[config.mk]
export PLATFORM = asap7
export DESIGN_NAME = relogio_ctrl
export DESIGN_NICKNAME = d
export VERILOG_FILES = /design/src/rtl/relogio_ctrl.sv
export SDC_FILE = /design/constraint.sdc
export NUM_CORES = 1
export LEC_CHECK = 0
export BUFFER_PORTS_ARGS = -buffer_cell BUFx4_ASAP7_75t_R
export CAP_MARGIN = 5
export CORE_MARGIN = 1
export CORE_UTILIZATION = 40
export CORNER = BC
export CTS_CLUSTER_SIZE = 12
export DETAILED_ROUTE_END_ITERATION = 8
export REMOVE_ABC_BUFFERS = 1
export SYNTH_ARGS = -nofsm -noshare
export SYNTH_HDL_FRONTEND = slang
export SYNTH_SLANG_ARGS = --single-unit
[constraint.sdc]
# times in ps, capacitances in fF
create_clock -name clk -period 540 [get_ports clk]
set_input_delay 54 -clock clk [delete_from_list [all_inputs] [get_ports clk]]
set_output_delay 54 -clock clk [all_outputs]
set_load 0.5 [all_outputs]
[src/rtl/relogio_ctrl.sv]
// rtl/relogio_ctrl.sv - mode FSM, time-of-day and stopwatch counters for the clock/stopwatch
module relogio_ctrl (
    input  logic       clk,
    input  logic       rst,
    input  logic       tick,
    input  logic       btn_mode,
    input  logic       btn_sel,
    input  logic       btn_start,
    input  logic       btn_inc,
    output logic [1:0] mode,
    output logic       running,
    output logic [6:0] disp_hr,
    output logic [5:0] disp_min,
    output logic [5:0] disp_sec,
    output logic [6:0] disp_cs
);

    typedef enum logic [1:0] {
        ST_CLOCK     = 2'b00,
        ST_SET_HR    = 2'b01,
        ST_SET_MIN   = 2'b10,
        ST_STOPWATCH = 2'b11
    } state_t;

    state_t     state_q, state_d;
    logic       running_q, running_d;

    logic [4:0] tod_hr_q, tod_hr_d;
    logic [5:0] tod_min_q, tod_min_d;
    logic [5:0] tod_sec_q, tod_sec_d;
    logic [6:0] tod_cs_q, tod_cs_d;

    logic [6:0] sw_hr_q, sw_hr_d;
    logic [5:0] sw_min_q, sw_min_d;
    logic [5:0] sw_sec_q, sw_sec_d;
    logic [6:0] sw_cs_q, sw_cs_d;

    logic do_mode, do_sel, do_start, do_inc;
    logic set_exit;
    logic tod_en;
    logic sw_en;

    // Only the highest-priority button pulse in a cycle is acted on.
    always_comb begin
        do_mode  = btn_mode;
        do_sel   = btn_sel & ~btn_mode;
        do_start = btn_start & ~btn_mode & ~btn_sel;
        do_inc   = btn_inc & ~btn_mode & ~btn_sel & ~btn_start;
    end

    // Next mode and run flag; leaving a set state is flagged so sec/cs restart from zero.
    always_comb begin
        state_d   = state_q;
        running_d = running_q;
        case (state_q)
            ST_CLOCK: begin
                if (do_mode)     state_d = ST_STOPWATCH;
                else if (do_sel) state_d = ST_SET_HR;
            end
            ST_SET_HR: begin
                if (do_mode)     state_d = ST_CLOCK;
                else if (do_sel) state_d = ST_SET_MIN;
            end
            ST_SET_MIN: begin
                if (do_mode || do_sel) state_d = ST_CLOCK;
            end
            ST_STOPWATCH: begin
                if (do_mode)       state_d = ST_CLOCK;
                else if (do_start) running_d = ~running_q;
            end
            default: state_d = ST_CLOCK;
        endcase
        set_exit = ((state_q == ST_SET_HR) || (state_q == ST_SET_MIN)) && (state_d != state_q);
    end

    // Time-of-day: ticks only outside the set states; set-field increments and exit clearing.
    always_comb begin
        tod_hr_d  = tod_hr_q;
        tod_min_d = tod_min_q;
        tod_sec_d = tod_sec_q;
        tod_cs_d  = tod_cs_q;
        tod_en    = tick && ((state_q == ST_CLOCK) || (state_q == ST_STOPWATCH));
        if (tod_en) begin
            if (tod_cs_q == 7'd99) begin
                tod_cs_d = 7'd0;
                if (tod_sec_q == 6'd59) begin
                    tod_sec_d = 6'd0;
                    if (tod_min_q == 6'd59) begin
                        tod_min_d = 6'd0;
                        tod_hr_d  = (tod_hr_q == 5'd23) ? 5'd0 : tod_hr_q + 5'd1;
                    end else begin
                        tod_min_d = tod_min_q + 6'd1;
                    end
                end else begin
                    tod_sec_d = tod_sec_q + 6'd1;
                end
            end else begin
                tod_cs_d = tod_cs_q + 7'd1;
            end
        end
        if ((state_q == ST_SET_HR) && do_inc)
            tod_hr_d = (tod_hr_q == 5'd23) ? 5'd0 : tod_hr_q + 5'd1;
        if ((state_q == ST_SET_MIN) && do_inc)
            tod_min_d = (tod_min_q == 6'd59) ? 6'd0 : tod_min_q + 6'd1;
        if (set_exit) begin
            tod_sec_d = 6'd0;
            tod_cs_d  = 7'd0;
        end
    end

    // Stopwatch: counts whenever running in any mode; clear only when stopped in stopwatch view.
    always_comb begin
        sw_hr_d  = sw_hr_q;
        sw_min_d = sw_min_q;
        sw_sec_d = sw_sec_q;
        sw_cs_d  = sw_cs_q;
        sw_en    = tick && running_q;
        if (sw_en) begin
            if (sw_cs_q == 7'd99) begin
                sw_cs_d = 7'd0;
                if (sw_sec_q == 6'd59) begin
                    sw_sec_d = 6'd0;
                    if (sw_min_q == 6'd59) begin
                        sw_min_d = 6'd0;
                        sw_hr_d  = (sw_hr_q == 7'd99) ? 7'd0 : sw_hr_q + 7'd1;
                    end else begin
                        sw_min_d = sw_min_q + 6'd1;
                    end
                end else begin
                    sw_sec_d = sw_sec_q + 6'd1;
                end
            end else begin
                sw_cs_d = sw_cs_q + 7'd1;
            end
        end
        if ((state_q == ST_STOPWATCH) && do_sel && !running_q) begin
            sw_hr_d  = 7'd0;
            sw_min_d = 6'd0;
            sw_sec_d = 6'd0;
            sw_cs_d  = 7'd0;
        end
    end

    // State register for the FSM and both counters; reset wins over everything.
    always_ff @(posedge clk) begin
        if (rst) begin
            state_q   <= ST_CLOCK;
            running_q <= 1'b0;
            tod_hr_q  <= 5'd0;
            tod_min_q <= 6'd0;
            tod_sec_q <= 6'd0;
            tod_cs_q  <= 7'd0;
            sw_hr_q   <= 7'd0;
            sw_min_q  <= 6'd0;
            sw_sec_q  <= 6'd0;
            sw_cs_q   <= 7'd0;
        end else begin
            state_q   <= state_d;
            running_q <= running_d;
            tod_hr_q  <= tod_hr_d;
            tod_min_q <= tod_min_d;
            tod_sec_q <= tod_sec_d;
            tod_cs_q  <= tod_cs_d;
            sw_hr_q   <= sw_hr_d;
            sw_min_q  <= sw_min_d;
            sw_sec_q  <= sw_sec_d;
            sw_cs_q   <= sw_cs_d;
        end
    end

    // Display shows the stopwatch in stopwatch mode, time-of-day otherwise.
    always_comb begin
        mode    = state_q;
        running = running_q;
        if (state_q == ST_STOPWATCH) begin
            disp_hr  = sw_hr_q;
            disp_min = sw_min_q;
            disp_sec = sw_sec_q;
            disp_cs  = sw_cs_q;
        end else begin
            disp_hr  = {2'b00, tod_hr_q};
            disp_min = tod_min_q;
            disp_sec = tod_sec_q;
            disp_cs  = tod_cs_q;
        end
    end

endmodule
======== Word level (Yosys, flattened, before mapping) ========
Cells that the tools add are included.
cells by class
  $add $sub $neg .......................... 8
  multiply operators ...................... 0
  divide/modulo/power cells ............... 0
  order comparisons ....................... 0
  equal/unequal tests ..................... 12
  shift-type cells ........................ 0
  muxes and demuxes ....................... 28
  bitwise operators ....................... 10
  reductions and logical operators ........ 28
operators by type and width
  cell                                                  count
  two-way mux 6 bit                                     10
  two-way mux 7 bit                                     5
  two-way mux 5 bit                                     6
  adder 6 x 1 -> 6 bit (second input constant)          4
  equality test 6 bit (second input constant)           4
  adder 7 x 1 -> 7 bit (second input constant)          3
  equality test 7 bit (second input constant)           3
  nonzero test 2 bit                                    7
  two-way mux 2 bit                                     6
  AND reduction 3 bit                                   3
  one-hot mux 2 bit (4 select lines)                    1
  AND reduction 4 bit                                   2
  logical AND 1 bit                                     7
  AND 1 bit                                             6
  adder 5 x 1 -> 5 bit (second input constant)          1
  equality test 5 bit (second input constant)           1
  equality test 2 bit (second input constant)           2
  inverter 1 bit                                        4
  AND reduction 2 bit                                   2
  OR reduction 2 bit                                    2
  logical OR 1 bit                                      3
  equality test 2 x 1 -> 1 bit (second input constant)  1
  logical NOT 2 bit                                     1
  inequality test 2 bit                                 1
  logical NOT 1 bit                                     1
storage, ports and cells
  flip-flop bits (word level) ............. 53
  bits in latches ......................... 0
  RAM bits ................................ 0
  ROM bits ................................ 0
  input bits .............................. 7
  output and inout bits ................... 29
  word-level logic and storage cells ...... 96
  memories ................................ 0

======== Longest topological paths before layout ========
Gate-level depths: netlist of the first run.
  depth in word-level cells ............... 8
  gate-level depth with buffers ........... 8
  mapped depth without buffers ............ 6

======== Least setup slack after synthesis of the first run ========
Ideal clock, no wire load.
  path kind ............................... input -> register
  start ................................... in tick
  end ..................................... reg sw_sec_q[4]
  library setup time ...................... 15.3 ps
  arrival time ............................ 219.3 ps
  path slack .............................. 305.4 ps
  cell stages on the path ................. 8
  buffers on the path ..................... 2
  cells stage by stage .................... INVx2 -> OR4x1 -> BUFx3 -> OR2x2 -> BUFx3 -> OR5x1 -> XOR2x2 -> AND3x1
between the ends
  longest elaborated chain between the ends .. 2
RTL lines
  item                                  line  text
  start, declared                       5     input logic tick,
  logical AND 1 bit                     117   sw_en = tick && running_q;
  AND reduction 2 bit (no source line)  --
  end signal, assigned                  166   sw_sec_q <= sw_sec_d;
  end, declared                         35    logic [5:0] sw_sec_q, sw_sec_d;
No other way between the ends.
A chain may end at the register's enable or synchronous reset.

======== Worst setup path in the final report of the first run ========
  start ................................... reg state_q[1], in the netlist mode[1]
  end ..................................... out disp_sec[4]
between the ends
  longest elaborated chain between the ends .. 2
RTL lines
  item                    line  text
  start, declared         25    state_t state_q, state_d;
  start signal, assigned  158   state_q <= state_d;
  equality test 2 bit     175   if (state_q == ST_STOPWATCH) begin
  two-way mux 6 bit       175
  end, declared           14    output logic [5:0] disp_sec,
No other way between the ends.

==> reports/results.txt, run 1 <==
routed wire length: 816 um
Horiz. Die Dim: 12.5 um
flops & latches, synth: 53
Mapped Area: 44.2 um2
max cap viols: 0
hold_buf cts: 0
Hold Vio Cnt, Final: 0
IO Count: 36
Area Overhead vs Synth: 12.7%
setup bufs post-CTS: 0
WP depth: 5
final antenna-violating net count: 0
clock tree buffer depth: 2
main area contributors after synthesis: DFFHQNx1 35%, OA21x2 8.1%, NAND2x1 6.5%
r2r worst-path depth: 7
Synth Area per Inst: 0.123 um2
RePlAce Congestion: 0.525
cts repair resizes: 0
slowest stage cell, crit path: DFFHQNx1
Detail Placement HPWL: 620 um
vias per cell: 6.54
yosys warns: 1
first-pass GRT wire length: 1.35 mm
share of layout cells above drive strength 1: 0.340
CTS Root Cell: BUFx2
initial DRC count: 43
P per Cell Area: 5930 nW/um2
Worst Path Arrival: 272 ps
max-slew violations: 0
gr usage total: 0.0660
post-synth cell types: 28
pin slew with the least headroom to its limit: 124 ps
setup tns final: 0 ps
die extent in y: 12.5 um
Starting Density: 0.411
RSZ-0062 raised after global routing: no
routed vias: 3,014
final worst setup slack: 214 ps
CP max stage delay: 64 ps
Placement Cell Area: 48.6 um2
share of the synthesized area in the top cell type: 0.350
Hold Crit Depth: 2
Congestion Overflow GR: 0
CP Data Required Time: 486 ps
most common cell in the netlist: DFFHQNx1
Design Area, Final: 49.8 um2
clock slew at reported path FFs: 35 ps
residual DRC count: 0
Critical Path, Cell by Cell: NOR2x1 > BUFx3 > AND2x2 > AOI21x1 > BUFx4
die area: 157 um2
fmax: 3070 MHz
post-synthesis sequential area ratio: 0.350
asr flop ratio synth: 0
fin nets: 391
skew final: 4.88 ps
Site Rows: 38
Util after Layout: 0.464
CP Class: flip-flop to output pin
Port Buffer Count: 35
synth cell count leaders: 53 x DFFHQNx1, 35 x INVx1, 35 x OA21x2
Clock Sinks: 53
Placement Setup Slack: 227 ps
worst path bufs/invs: 2
hold_ws: 22.4 ps
Num CTS Buffers: 5
crit start category: flip-flop
LEAKAGE: 32.6 nW
Final Cycle Share: 0.603
Critical Path End Type: output pin
Yosys top cell by area: DFFHQNx1
CTS H-tree depth: 2
# diodes: 0
TritonCTS clock tree: built
top_reg_cell synth: DFFHQNx1
CP max FO: 24
Worst Hold Class: input pin to flip-flop
Final setup viols: 0
status: finished, final reports clean
Rel. slew slack: 0.612
vias in the first global route: 2,957
maximum vdd ir drop: 0.00192 V
wire per inst: 1.77 um
fin crit period: 326 ps
Top Family by Delay on Critical Path: simple AND/OR/NAND/NOR gates
cell count after synthesis: 358
drt pass-1 iters: 4
Worst-Skew Late Latency: 44 ps
Core Area: 107 um2
pin count of the biggest net entering global routing: 25
==> placed cells by master (no fill, tap or decap) <==
cell type,count
BUFx12,2
AND3x1,27
OR2x2,5
OR3x1,17
OA211x2,7
OA21x2,35
AOI21x1,10
OR4x1,16
OR5x1,8
XOR2x2,8
AO21x1,8
AND4x1,11
INVx2,1
NAND2x1,33
INVx1,35
XNOR2x2,8
NOR2x1,19
AO32x1,1
BUFx24,1
AND5x1,3
DFFHQNx1,53
XOR2x1,1
BUFx2,5
BUFx3,1
AND2x4,1
BUFx4,35
NOR3x1,4
OAI21x1,8
AND2x2,22
==> worst reg2reg max path: stages, from the launching register on <==
cell      delay [ps]
DFFHQNx1          64
NOR2x1            59
BUFx3             46
AND4x1            25
NOR2x1            54
OA21x2            34
OAI21x1           10
AOI21x1           10
==> final timing paths <==
kind	startpoint	to	slack, ps
worst max-delay path	mode[1]	disp_sec[4]	214
worst min-delay path	rst	tod_hr_q[1]	22
worst max register to register	mode[1]	sw_min_q[4]	229
worst min register to register	sw_min_q[4]	sw_min_q[4]	48
==> cell type report <==
cell class / instances / area [um2]
clock buffers: 8 / 1.27
fillers: 583 / 57.7
inverters: 36 / 1.59
multi-input cells: 252 / 25.6
flip-flops and latches: 53 / 15.5
well taps: 76 / 2.22
repair buffers: 36 / 3.66
==> where the power goes <==
group | internal [W] | switching [W]
sequential | 0.000149 | 0.00000230
clock | 0.0000628 | 0.0000494
combinational | 0.0000179 | 0.0000141
total | 0.000230 | 0.0000658
==> cells by family (layout without fill, tap and decap cells) <==
family,Yosys count,in the layout,synth area share
AOI/OAI and AO/OA,69,69,0.165
xor gates and xnor gates,17,17,0.0620
buffers and inverters,53,80,0.0706
DFF,53,53,0.350
and+or+nand+nor,166,166,0.353
==> state kept, by name (all words and copies together), names as in the netlist <==
signal / count
mode: 2
running: 1
sw_cs_q: 7
sw_hr_q: 7
sw_min_q: 6
sw_sec_q: 6
tod_cs_q: 7
tod_hr_q: 5
tod_min_q: 6
tod_sec_q: 6
==> per-stage QoR <==
step | instances | power [W]
2_1_floorplan | 341 | 0.000177
6_report | 461 | 0.000296
3_3_place_gp | 453 | 0.000189
4_1_cts | 461 | 0.000296
5_1_grt | 461 | 0.000302
3_5_place_dp | 453 | 0.000189
==> per-layer routing <==
layer / up-vias / wire length [um] / track usage
M1: 1283 / - / -
M7: - / 0 / 0
M5: 0 / 20 / 0.0124
M6: 0 / 0 / 0
M3: 108 / 398 / 0.133
M2: 1599 / 348 / 0.156
M4: 24 / 48 / 0.0193
Note: power is estimated with default switching activity, not from simulation.
==> run 2: changes to the inputs <==
==> constraint.sdc (replaced) <==
# times in ps, capacitances in fF
create_clock -name clk -period 290 [get_ports clk]
set_input_delay 29 -clock clk [delete_from_list [all_inputs] [get_ports clk]]
set_output_delay 29 -clock clk [all_outputs]
set_load 0.5 [all_outputs]
==> run 2 against run 1 <==
Net effect: flip-flop and latch count unchanged; core utilization down 0.20 points; register-to-register slack worse by 170 ps; setup slack worse by 190 ps; final cell count up 1.1%; sequential share of layout area up 0.14 points; via count up 3.5%; global-route usage down 0.11 points; sequential power up 87%; clock power up 14%; die area unchanged; largest power group unchanged.
==> reports/results.txt, run 2 (same netlist as run 1, synthesis figures left out) <==
Worst-Skew Late Latency: 43 ps (about the same)
Num CTS Buffers: 5 (unchanged)
largest registers: sw_cs_q x7, sw_hr_q x7, tod_cs_q x7
Worst Hold Class: input pin to flip-flop
Site Rows: 38 (unchanged)
Clk network pwr share: 0.273 (-0.107)
routing usage on M3: 0.129 (-0.00419)
r2r worst-path depth: 6 (-1)
Critical R2R Launch: mode[0]
worst path bufs/invs: 2 (unchanged)
share of layout cells above drive strength 1: 0.349 (+0.00846)
Placement Setup Slack: 52.1 ps (-175 ps)
first-pass GRT wire length: 1.33 mm (-1.2%)
skew final: 4.71 ps (-0.175 ps)
Congestion Overflow GR: 0 (unchanged)
min-delay src: rst
Detail Placement HPWL: 616 um (-0.66%)
RSZ-0062 raised after global routing: no
clock slew at reported path FFs: 36 ps (+2 ps)
Critical Path, Cell by Cell: NOR2x1 > BUFx3 > AND2x2 > AOI21x1 > BUFx4
CP max FO: 40 (+67%)
clock tree buffer depth: 2 (unchanged)
part of the power in registers: 0.599 (+0.087)
hold_ws: 7.90 ps (-14.5 ps)
Rel. slew slack: 0.731 (+0.119)
P_int: 0.000350 W (+52%)
die extent in y: 12.5 um (unchanged)
Design Area, Final: 49.6 um2 (-0.44%)
CTS H-tree depth: 2 (unchanged)
CTS Root Cell: BUFx2
combinational share of power: 0.127 (+0.019)
RR Endpoint: tod_sec_q[4]
vias per cell: 6.69 (+2.3%)
CP Data Required Time: 261 ps (-225 ps)
gr usage total: 0.0650 (-0.00106)
filler instances: 564 (-3.3%)
final worst setup slack: 26.3 ps (-188 ps)
hold path endpoint: tod_hr_q[1]
max cap viols: 0 (unchanged)
Placement Cell Area: 48.9 um2 (+0.72%)
M4 GRT Util: 0.0201 (+0.000781)
RePlAce Congestion: 0.523 (-0.29%)
slowest stage cell, crit path: DFFHQNx1
fin crit period: 264 ps
most common cell after layout, fill and taps aside: DFFHQNx1
P per Cell Area: 9470 nW/um2 (+60%)
vias in the first global route: 2,916 (-1.4%)
LEAKAGE: 32.5 nW (-0.48%)
Psw: 0.000120 W (+82%)
pin slew with the least headroom to its limit: 86.0 ps (-38.2 ps)
routed wire length: 800 um (-2.0%)
Hold Crit Depth: 3 (+1)
IO Count: 36 (unchanged)
fin nets: 396 (+1.3%)
Horiz. Die Dim: 12.5 um (unchanged)
Switching Fraction: 0.256 (+0.0329)
Worst Path Arrival: 235 ps (-37 ps)
Final setup viols: 0 (unchanged)
M2 Use GR: 0.157 (+0.000439)
Critical Path End Type: output pin
status: finished, final reports clean
Top Family by Delay on Critical Path: flip-flops
Port Buffer Count: 35 (unchanged)
residual DRC count: 0 (unchanged)
Core Area: 107 um2 (unchanged)
die area: 157 um2 (unchanged)
commonest cells after routing, fill and taps aside: 53 x DFFHQNx1, 35 x INVx1, 35 x OA21x2, 35 x BUFx4, 33 x NAND2x1
wire per inst: 1.72 um (-3.0%)
CP Class: flip-flop to output pin
TritonCTS clock tree: built
# diodes: 0 (unchanged)
Starting Density: 0.411 (unchanged)
R2R Setup Slk: 54 ps (-175 ps)
routed vias: 3,118 (+3.5%)
CP max stage delay: 64 ps (about the same)
max-slew violations: 0 (unchanged)
Area Overhead vs Synth: 12.2%
Hold Vio Cnt, Final: 0 (unchanged)
initial DRC count: 39 (-9.3%)
pin count of the biggest net entering global routing: 41 (+64%)
maximum vdd ir drop: 0.00309 V (+61%)
drt pass-1 iters: 2 (-2)
Final Cycle Share: 0.909
Clock Sinks: 53 (unchanged)
busiest grt layer: M2
fmax: 3790 MHz
final antenna-violating net count: 0 (unchanged)
crit start category: flip-flop
## run 2: cell count changes in the layout (fill, tap and decap cells not counted)
cell / delta
INVx3: +1
BUFx12: -2
BUFx3: +4
BUFx2: +2
BUFx4f: +1
BUFx24: -1
## run 2: through the flow
step	setup TNS, ps	power, W	utilization	std cells
CTS	0	0.000473	0.461	466
finish	0	0.000470	0.461	466
floorplan	-16.5	0.000330	-	341
global placement	0	0.000353	0.455	457
detailed placement	0	0.000353	0.455	457
global route	0	0.000483	0.461	466
## run 2: what timing repair did
action,in CTS,in global routing
hold buffers,1,0
gates resized for setup,0,0
hold endpoints to repair,1,0
setup buffers,0,0
## run 2: how the worst max path moves through the flow
stage / cells past startpoint / start / endpoint / slack, ps
global placement: 6 / mode[0] / tod_min_q[4] / 55
CTS: 5 / mode[1] / disp_sec[3] / 27
global route: 5 / mode[1] / disp_sec[3] / 16
detailed placement: 6 / mode[0] / tod_min_q[4] / 52
floorplan: 5 / mode[1] / sw_min_q[2] / -7
finish: 5 / mode[1] / disp_sec[3] / 26
## run 2: layer usage
| metal | wire (um) | part of all wire |
|---|---|---|
| M2 | 351 | 0.44 |
| M3 | 380 | 0.48 |
| M4 | 52 | 0.065 |
| M5 | 15 | 0.019 |
| M7 | 0 | 0 |
| M6 | 0 | 0 |
## run 2: worst min-delay path: cells and delay by family
family                 cells  cell delay (ps)
buffers and inverters      2               28
and+or+nand+nor            1                8
## run 2: final cells by class
| type | count | area [um2] | share of cell area |
|---|---|---|---|
| Sequential cell | 53 | 15.5 | 0.312 |
| Clock inverter | 1 | 0.0729 | 0.00147 |
| Timing Repair Buffer | 41 | 4.08 | 0.0823 |
| Clock buffer | 7 | 0.554 | 0.0112 |
| Inverter | 36 | 1.59 | 0.0320 |
| Multi-Input combinational cell | 252 | 25.6 | 0.517 |
| Tap cell | 76 | 2.22 | 0.0447 |
## run 2: power by group through the flow
stage	sequential (W)	clock, W	combinational, W
floorplan	0.000292	0	0.0000385
CTS	0.000282	0.000131	0.0000607
global placement	0.000292	0	0.0000604
detailed placement	0.000292	0	0.0000602
finish	0.000282	0.000128	0.0000598
global route	0.000282	0.000138	0.0000632
==> run 3: changes to the inputs <==
==> constraint.sdc (replaced) <==
# times in ps, capacitances in fF
create_clock -name clk -period 330 [get_ports clk]
set_input_delay 33 -clock clk [delete_from_list [all_inputs] [get_ports clk]]
set_output_delay 33 -clock clk [all_outputs]
set_load 0.5 [all_outputs]
==> run 3 against run 2 <==
Net effect: core utilization down 0.24 points; routed wire length down 1.4%; global-route usage down 0.085 points; flip-flop and latch count unchanged; non-clock buffer count down 3; critical path type unchanged; critical endpoint is now disp_sec[0]; largest cell class unchanged; highest routed layer unchanged.
==> reports/results.txt, run 3 (same netlist as run 1, synthesis figures left out) <==
RSZ-0062 raised after global routing: no
vias in the first global route: 2,977 (+2.1%)
Horiz. Die Dim: 12.5 um (unchanged)
Design Area, Final: 49.3 um2 (-0.53%)
wire per inst: 1.70 um (-0.74%)
Worst Hold Class: input pin to flip-flop
max-slew violations: 0 (unchanged)
Final setup viols: 0 (unchanged)
residual DRC count: 0 (unchanged)
CP Class: flip-flop to output pin
routed wire length: 789 um (-1.4%)
CTS Root Cell: BUFx2
most common cell after layout, fill and taps aside: DFFHQNx1
Site Rows: 38 (unchanged)
fin nets: 393 (-0.76%)
Clock Sinks: 53 (unchanged)
CTS H-tree depth: 2 (unchanged)
clock tree buffer depth: 2 (unchanged)
Top Family by Delay on Critical Path: flip-flops
Rel. slew slack: 0.722 (-0.00971)
Placement Cell Area: 48.6 um2 (-0.54%)
maximum vdd ir drop: 0.00213 V (-31%)
CP max FO: 40 (unchanged)
share of layout cells above drive strength 1: 0.344 (-0.00505)
CP max stage delay: 65 ps (about the same)
clock slew at reported path FFs: 36 ps (about the same)
routed wl M4: 52 um (unchanged)
Hold Vio Cnt, Final: 0 (unchanged)
final antenna-violating net count: 0 (unchanged)
largest registers: sw_cs_q x7, sw_hr_q x7, tod_cs_q x7
Routed M3 length: 382 um (+0.53%)
first-pass GRT wire length: 1.32 mm (-1.4%)
setup tns final: 0 ps (unchanged)
max cap viols: 0 (unchanged)
Final Cycle Share: 0.823
CP Data Required Time: 297 ps (+36 ps)
Area Overhead vs Synth: 11.6%
RePlAce Congestion: 0.514 (-1.6%)
Worst Path Arrival: 239 ps (+4 ps)
drt pass-1 iters: 2 (unchanged)
footprint of the multi-input gates: 25.6 um2 (unchanged)
status: finished, final reports clean
setup bufs post-CTS: 0 (unchanged)
IO Count: 36 (unchanged)
commonest cells after routing, fill and taps aside: 53 x DFFHQNx1, 35 x INVx1, 35 x OA21x2, 35 x BUFx4, 33 x NAND2x1
# diodes: 0 (unchanged)
fin crit period: 272 ps
worst path bufs/invs: 2 (unchanged)
Worst-Skew Late Latency: 43 ps (about the same)
skew final: 5.25 ps (+0.547 ps)
slowest stage cell, crit path: DFFHQNx1
TritonCTS clock tree: built
Critical Path, Cell by Cell: NOR2x1 > BUFx3 > AND2x2 > AOI21x1 > BUFx4
fmax: 3680 MHz
placed cell count: 454 (-0.66%)
filler instances: 561 (-0.53%)
Num CTS Buffers: 5 (unchanged)
Finished Layout Cells: 463 (-0.64%)
pin count of the biggest net entering global routing: 41 (unchanged)
LEAKAGE: 32.0 nW (-1.4%)
register area: 15.5 um2 (unchanged)
routed vias: 3,053 (-2.1%)
pin slew with the least headroom to its limit: 89.1 ps (+3.11 ps)
Starting Density: 0.411 (unchanged)
Port Buffer Count: 35 (unchanged)
Critical Path End Type: output pin
vias per cell: 6.59 (-1.5%)
die extent in y: 12.5 um (unchanged)
Congestion Overflow GR: 0 (unchanged)
Detail Placement HPWL: 608 um (-1.3%)
Core Area: 107 um2 (unchanged)
die area: 157 um2 (unchanged)
initial DRC count: 26 (-33%)
gr usage total: 0.0641 (-0.000849)
Pwr Total: 0.000412 W (-12%)
P per Cell Area: 8350 nW/um2 (-12%)
crit start category: flip-flop
M2 wire length: 337 um (-4.0%)
==> run 3: cell count changes in the layout (fill, tap and decap cells not counted) <==
cell | previous run | this run
BUFx3 | 5 | 2
==> run 3: what timing repair did <==
action | CTS | global route
gates resized for setup | 0 | 0
hold endpoints to repair | 1 | 0
endpoints found under the setup margin | 0 | 0
hold buffers | 1 | 0
==> run 3: path summary, 6_finish.rpt <==
path / from / slack (ps) / cells past startpoint / endpoint
worst max-delay path: mode[1] / 58 / 5 / disp_sec[0]
worst min-delay path: rst / 11 / 3 / tod_hr_q[1]
worst max register to register: sw_sec_q[0] / 86 / 6 / sw_hr_q[1]
worst min register to register: sw_min_q[4] / 48 / 1 / sw_min_q[4]
==> run 3: layout make-up <==
cell class | instances | share of cell area
Inverter | 36 | 0.0322
Multi-Input combinational cell | 252 | 0.520
Timing Repair Buffer | 38 | 0.0774
Clock buffer | 7 | 0.0112
Clock inverter | 1 | 0.00148
Sequential cell | 53 | 0.313
Tap cell | 76 | 0.0449
==> run 3: where the power goes <==
group,internal (W),switching (W),leakage (nW),total [W]
Clock,0.0000337,0.0000779,0.397,0.000112
Combinational,0.0000298,0.0000228,22.9,0.0000527
Sequential,0.000244,0.00000389,8.73,0.000247
Total,0.000307,0.000105,32.0,0.000412
==> run 3: metal layers <==
layer,GRT usage,vias to the layer above,part of all wire
M1,-,1287,-
M2,0.151,1634,0.43
M3,0.129,107,0.48
M4,0.0203,25,0.066
M5,0.0118,0,0.022
M6,0,0,0
M7,0,-,0
==> run 3: worst register-to-register path, stage delays in order, from the launching register on <==
cell and delay (ps):
DFFHQNx1 58, OR4x1 31, OR3x1 27, OR3x1 53, OR3x1 30, XOR2x2 24
AND2x2 14
==> run 3: stage by stage <==
stage	setup slack (ps)	utilization	hold slack, ps
2_1_floorplan	33.3	-	29.0
3_3_place_gp	83.9	0.453	47.0
3_5_place_dp	82.3	0.453	47.1
4_1_cts	58.8	0.459	10.0
5_1_grt	44.5	0.459	9.01
6_report	58.3	0.459	10.9
